--- src/rtl/gray_counter_n_if.sv ---
// Control and status bundle for the N-bit Gray counter.
interface gray_counter_n_if #(
    parameter int unsigned WIDTH = 3
);
    logic             En;
    logic             Dir;
    logic             Load;
    logic [WIDTH-1:0] LoadVal;
    logic             ClrFlags;
    logic [WIDTH-1:0] Gray;
    logic [WIDTH-1:0] Bin;
    logic             Overflow;
    logic             Underflow;
    logic             Wrap;

    // Driver side: issues commands, observes the count.
    modport master (
        output En, Dir, Load, LoadVal, ClrFlags,
        input  Gray, Bin, Overflow, Underflow, Wrap
    );

    // Counter side.
    modport slave (
        input  En, Dir, Load, LoadVal, ClrFlags,
        output Gray, Bin, Overflow, Underflow, Wrap
    );
endinterface

--- src/rtl/gray_counter_n.sv ---
// Parametrised up/down Gray-code counter with load, wrap/saturate terminal
// behaviour, sticky overflow/underflow flags and a registered wrap pulse.
module gray_counter_n #(
    parameter int unsigned WIDTH    = 3,
    parameter bit          SATURATE = 1'b0
) (
    input logic              Clk,
    input logic              Reset,
    gray_counter_n_if.slave  bus
);
    localparam logic [WIDTH-1:0] MaxVal = '1;
    localparam logic [WIDTH-1:0] One    = {{(WIDTH-1){1'b0}}, 1'b1};

    logic [WIDTH-1:0] bin_q, bin_d;
    logic [WIDTH-1:0] gray_q, gray_d;
    logic             ovf_q, ovf_d;
    logic             unf_q, unf_d;
    logic             wrap_q, wrap_d;

    // Next-state: load beats counting; flag clear runs in parallel and loses
    // to a same-edge set of that flag.
    always_comb begin
        bin_d  = bin_q;
        ovf_d  = ovf_q & ~bus.ClrFlags;
        unf_d  = unf_q & ~bus.ClrFlags;
        wrap_d = 1'b0;
        if (bus.Load) begin
            bin_d = bus.LoadVal;
        end else if (bus.En) begin
            if (bus.Dir) begin
                if (bin_q == MaxVal) begin
                    ovf_d = 1'b1;
                    if (!SATURATE) begin
                        bin_d  = '0;
                        wrap_d = 1'b1;
                    end
                end else begin
                    bin_d = bin_q + One;
                end
            end else begin
                if (bin_q == '0) begin
                    unf_d = 1'b1;
                    if (!SATURATE) begin
                        bin_d  = MaxVal;
                        wrap_d = 1'b1;
                    end
                end else begin
                    bin_d = bin_q - One;
                end
            end
        end
        // Gray is registered from the same next binary value, so both outputs
        // always agree.
        gray_d = bin_d ^ (bin_d >> 1);
    end

    // State register with synchronous active-high reset.
    always_ff @(posedge Clk) begin
        if (Reset) begin
            bin_q  <= '0;
            gray_q <= '0;
            ovf_q  <= 1'b0;
            unf_q  <= 1'b0;
            wrap_q <= 1'b0;
        end else begin
            bin_q  <= bin_d;
            gray_q <= gray_d;
            ovf_q  <= ovf_d;
            unf_q  <= unf_d;
            wrap_q <= wrap_d;
        end
    end

    // Outputs come straight from registers.
    always_comb begin
        bus.Bin       = bin_q;
        bus.Gray      = gray_q;
        bus.Overflow  = ovf_q;
        bus.Underflow = unf_q;
        bus.Wrap      = wrap_q;
    end
endmodule

--- src/flat_wrapper.sv ---
// flat-port wrapper written by rule: the top's interface ports become plain ports
module gray_counter_n_flat 
#(
    parameter int unsigned WIDTH    = 3,
    parameter bit          SATURATE = 1'b0
)
  (Clk, Reset, bus_En, bus_Dir, bus_Load, bus_LoadVal, bus_ClrFlags, bus_Gray, bus_Bin, bus_Overflow, bus_Underflow, bus_Wrap);
  gray_counter_n_if #(.WIDTH(WIDTH)) bus_i ();
  input logic Clk;
  input logic Reset;
  input wire logic [$bits(bus_i.En)-1:0] bus_En;
  input wire logic [$bits(bus_i.Dir)-1:0] bus_Dir;
  input wire logic [$bits(bus_i.Load)-1:0] bus_Load;
  input wire logic [$bits(bus_i.LoadVal)-1:0] bus_LoadVal;
  input wire logic [$bits(bus_i.ClrFlags)-1:0] bus_ClrFlags;
  output wire logic [$bits(bus_i.Gray)-1:0] bus_Gray;
  output wire logic [$bits(bus_i.Bin)-1:0] bus_Bin;
  output wire logic [$bits(bus_i.Overflow)-1:0] bus_Overflow;
  output wire logic [$bits(bus_i.Underflow)-1:0] bus_Underflow;
  output wire logic [$bits(bus_i.Wrap)-1:0] bus_Wrap;
  assign bus_i.En = bus_En;
  assign bus_i.Dir = bus_Dir;
  assign bus_i.Load = bus_Load;
  assign bus_i.LoadVal = bus_LoadVal;
  assign bus_i.ClrFlags = bus_ClrFlags;
  assign bus_Gray = bus_i.Gray;
  assign bus_Bin = bus_i.Bin;
  assign bus_Overflow = bus_i.Overflow;
  assign bus_Underflow = bus_i.Underflow;
  assign bus_Wrap = bus_i.Wrap;
  gray_counter_n #(.WIDTH(WIDTH), .SATURATE(SATURATE)) u_core (.Clk(Clk), .Reset(Reset), .bus(bus_i));
endmodule
--- config.mk ---
export PLATFORM = asap7
export DESIGN_NAME = gray_counter_n_flat
export DESIGN_NICKNAME = d
export VERILOG_FILES = /design/src/rtl/gray_counter_n_if.sv /design/src/rtl/gray_counter_n.sv /design/src/flat_wrapper.sv
export SDC_FILE = /design/constraint.sdc
export NUM_CORES = 1
export LEC_CHECK = 0
export BUFFER_PORTS_ARGS = -buffer_cell BUFx2_ASAP7_75t_R
export CORE_MARGIN = 1
export CORE_UTILIZATION = 39
export CORNER = WC
export CTS_CLUSTER_SIZE = 16
export DETAILED_ROUTE_END_ITERATION = 16
export PLACE_DENSITY_LB_ADDON = 0.08
export SLEW_MARGIN = 20
export SYNTH_ARGS = -nofsm -noshare
export SYNTH_HDL_FRONTEND = slang
export SYNTH_SLANG_ARGS = --single-unit
--- constraint.sdc ---
# times in ps, capacitances in fF
create_clock -name Clk -period 411 [get_ports Clk]
set_clock_uncertainty 15 [all_clocks]
set_input_delay 61.65 -clock Clk [delete_from_list [all_inputs] [get_ports Clk]]
set_output_delay 61.65 -clock Clk [all_outputs]
set_load 5 [all_outputs]
* Yosys cells after proc, flatten, opt, wreduce, memory -nomap -nowiden
Index checks and enable logic that the tools add are counted.
Word-level totals: flip-flop bits (word level) 9, input port bits 9
Operators by class: $add $sub $neg 2, equal/unequal tests 1, multiplexer cells 16, bitwise operators 5, reductions and logical operators 2
Operator list (number):
- $mux 3 | 5
- $mux 1 | 11
- $add 3x1->3 const B | 1
- $eq 3x3->1 const B | 1
- $logic_not 3->1 | 1
- $reduce_or 3->1 | 1
- $sub 3x1->3 const B | 1
- $xor 3x2->3 | 1
- $and 1x1->1 | 2
- $not 1->1 | 2

* Depth between registers and ports, before layout
depth in word-level cells 6, depth in mapped cells 6, mapped depth without buffers 5

* Worst setup path after synthesis
Ideal clock, no wire load.
kind register to register, start point register u_core.bin_q[0], in the netlist u_core.bus.Bin[0], end point register u_core.gray_q[1], in the netlist u_core.bus.Gray[1], library setup time 28.1 ps, arrival time 325.7 ps, data required time 367.9 ps, slack 42.2 ps, cell stages (with the launch flop) 6, buffers on the path 0, clock period less this slack 368.8 ps, path through DFFHQNx1 INVx2 AND4x2 OR3x1 AND5x1 AO21x2
On the way: cells in the longest elaborated chain, start to end 6, elaborated cells between the ends (all ways) 10, classes of those cells add/sub: 2; eq/ne: 1; mux: 5; bitwise: 1; reduce/logical: 1
RTL lines:
- from (decl) | RTL line gray_counter_n.sv:14 | logic [WIDTH-1:0] bin_q, bin_d;
- from (signal assigned) | RTL line gray_counter_n.sv:66 | bin_q <= bin_d;
- $sub 3x1->3 (tied with other cells) | RTL line gray_counter_n.sv:48 | bin_d = bin_q - One;
- $mux 3 (on tied branches) | RTL line gray_counter_n.sv:41, gray_counter_n.sv:31
- $mux 3 (*) | RTL line gray_counter_n.sv:30 | if (bus.Dir) begin
- $mux 3 (*) | RTL line gray_counter_n.sv:29 | end else if (bus.En) begin
- $mux 3 (*) | RTL line gray_counter_n.sv:27 | if (bus.Load) begin
- $xor 3x2->3 (*) | RTL line gray_counter_n.sv:54 | gray_d = bin_d ^ (bin_d >> 1);
- to (signal assigned) | RTL line gray_counter_n.sv:67 | gray_q <= gray_d;
- to (decl) | RTL line gray_counter_n.sv:15 | logic [WIDTH-1:0] gray_q, gray_d;
Every way passes the cells marked *; elsewhere a longest branch is shown, timed or not. A chain may end at the register's enable or synchronous reset.

* Worst setup path after layout
Same ends and word-level chain as after synthesis.

==> summary.md <==
| Metric | Value |
|---|---|
| Synth Cell Area | `7.00 um^2` |
| Area share of the leading cell type in the synthesized netlist | `0.333` |
| P_sw | `0.0145 mW` |
| Placed instance area | `8.81 um^2` |
| I/O pin total | `18` |
| Number of hold violations in the final report | `0` |
| Floorplan die area | `38.9 um^2` |
| M2 Wirelength | `43 um` |
| Proportion of total power due to net switching | `0.313` |
| TritonCTS clock tree | `built` |
| Number of clock sinks | `8` |
| Cell row count | `15` |
| Port bufs | `17` |
| Total power consumption of the routed design | `0.0464 mW` |
| First-pass GRT wire length | `198 um` |
| Clock slew at the register clock pins of the worst setup and hold paths | `23 ps` |
| Part of the total power dissipated in the clock network | `0.249` |
| Leakage component of the power | `98.2 nW` |
| WS Path Type | `flip-flop to flip-flop` |
| Fraction of final layout cells with drive strength greater than 1 | `0.453` |
| Sequential share of power | `0.452` |
| Maximum net fanout on the critical path | `5` |
| Leading post-synthesis cells by instance count | `INVx1, DFFHQNx1, NOR2x1` |
| Actual slew at the worst max-slew pin | `85.3 ps` |
| Post-route clock period utilization | `0.887` |
| Placed Cells incl. Taps | `102` |
| Number of global-route vias before repair | `501` |
| Total of flip-flops plus latches after synthesis | `8` |
| Number of buffers inserted during clock tree synthesis | `3` |
| Worst slack after detailed placement | `42.1 ps` |
| Number of DRC violations after detailed routing | `0` |
| Shortest clock period the worst path allows after layout | `365 ps` |
| P per Cell Area | `5140 mW/mm^2` |
| Number of gates resized after cts | `0` |
| Total of max-cap violations | `0` |
| Routed wire per std cell | `1.10 um` |
| Core Area | `16.8 um^2` |
| Count of antenna-violating nets left after detailed routing | `0` |
| YS warnings | `1` |
| Sequential element share of the synthesized area | `0.333` |
| Gate power share | `0.299` |
| Kind of path behind the tightest hold check | `input pin to flip-flop` |
| H-tree level count | `1` |
| Initial core utilization | `0.416` |
| Worst Setup Start Kind | `flip-flop` |
| Final core utilization | `0.536` |
| Pin count of the biggest net entering global routing | `9` |
| Required @ worst endpoint | `433 ps` |
| Fin Hold WS | `29.5 ps` |
| Mean area per synthesized cell | `0.121 um^2` |
| Count of unique library cells instantiated by Yosys | `23` |
| Clock latency of the later-clocked register in the worst-skew pair | `54 ps` |
| Final-stage net count | `86` |
| Data arrival time of the critical path | `387 ps` |
| Slew margin rel. | `0.734` |
| Syn Inst Count | `58` |
| Cell chosen for the clock root | `BUFx2` |
| Buffers from clock root to sink, at most | `2` |
| Antenna diodes | `0` |
| Routed M4 length | `14 um` |
| Via density per instance | `4.84` |
| Max Clk Rate | `2740 MHz` |
| Routed length on M3 | `49 um` |
| Async set-reset flop share out of synthesis | `0` |
| Vias post-DR | `508` |
| Overall Global Routing Usage | `0.0446` |
| Count of pins over their slew limit | `0` |
| Number of detailed-route iterations in the first pass | `2` |
| Die width | `6.24 um` |
| Most numerous cell in the Yosys netlist | `INVx1` |
| Count of placed standard cells in the final layout, fillers left out | `105` |
| Final critical-path setup slack | `46.3 ps` |
| Most instantiated flip-flop cell in the synthesis netlist | `DFFHQNx1` |
| Hpwl dp | `103 um` |
| Maximum vdd ir drop | `1.63 mV` |
| Initial DRC Count | `6` |
| RSZ-0062 raised after global routing | `no` |
| Setup Viol. Count Final | `0` |
| Synthesis-to-layout area growth | `29.0%` |
| Cell type with the largest total area after synthesis | `DFFHQNx1` |
| Type of element capturing the critical path | `flip-flop` |
| Die span in y | `6.24 um` |
| Nets in the synthesized netlist | `67` |
| Setup Total Neg Slack | `0 ps` |
| Hold-fix buffers at CTS | `0` |
| Detailed Route WL | `116 um` |
| Buffers inserted during post-CTS setup optimization | `0` |
| Routability congestion estimate | `0.477` |
| Overflow left after global routing | `0` |
| Internal power | `0.0318 mW` |
| Run status | `completed` |
| Largest cells by area after synthesis | `DFFHQNx1, NOR2x1, OA21x2` |
| Post-Layout Inst Area | `9.03 um^2` |
-- cell usage in the layout, fill, tap and decap left out, types with 2 or more instances in the layout --
cell type,netlist,routed
BUFx2,1,20
OR3x1,2,2
INVx1,10,10
INVx2,4,4
OR5x1,2,2
NOR3x1,2,2
NAND2x1,4,4
OA21x2,5,5
DFFHQNx1,8,8
NOR2x1,7,7
-- cell type report --
| class | count | area, um^2 |
|---|---|---|
| clock buffer | 3 | 0.219 |
| fill | 98 | 7.81 |
| inverter | 14 | 0.671 |
| multi-input combinational | 33 | 3.69 |
| sequential | 8 | 2.33 |
| tap | 30 | 0.875 |
| timing repair buffer | 17 | 1.24 |
-- sequential cells by signal (all words and copies together) (netlist names) --
name / cells
u_core.bus.Gray: 3
u_core.bus.Underflow: 1
u_core.bus.Wrap: 1
u_core.bus.Overflow: 1
u_core.bus.Bin: 2
-- routing by layer --
layer / share of wire / GRT usage / vias up
M7: 0 / 0 / -
M6: 0 / 0 / 0
M5: 0.069 / 0.0309 / 0
M4: 0.12 / 0.0348 / 11
M3: 0.42 / 0.0788 / 26
M2: 0.37 / 0.0787 / 252
M1: - / - / 219
-- power by group through the flow --
stage          Clock (mW)  Combinational, mW  Sequential, mW
2_1_floorplan           0             0.0111          0.0214
3_3_place_gp            0             0.0139          0.0215
3_5_place_dp            0             0.0140          0.0215
4_1_cts            0.0118             0.0140          0.0210
5_1_grt            0.0128             0.0145          0.0210
6_report           0.0116             0.0139          0.0210
-- critical path: stages (launching register included) --
cell	delay, ps
DFFHQNx1	108
XNOR2x1	54
OA21x2	41
OA31x2	45
AND5x1	58
AO21x2	26
-- kinds of logic (layout without fill, tap and decap cells) --
family	after synthesis	count (layout)	share of synthesized area
XOR/XNOR	3	3	0.0708
buffers and inverters	17	34	0.140
flip-flops	8	8	0.333
AO/OA/AOI/OAI	9	9	0.152
AND/OR/NAND/NOR	21	21	0.304
-- final timing paths --
kind | slack, ps | from | cells after the start | to
setup / recovery | 46 | u_core.bus.Bin[0] | 5 | u_core.bus.Gray[1]
hold / removal | 30 | Reset | 2 | u_core.bus.Wrap
setup reg to reg | 46 | u_core.bus.Bin[0] | 5 | u_core.bus.Gray[1]
hold reg to reg | 89 | u_core.bus.Overflow | 2 | u_core.bus.Overflow
(Power assumes the default switching activity.)
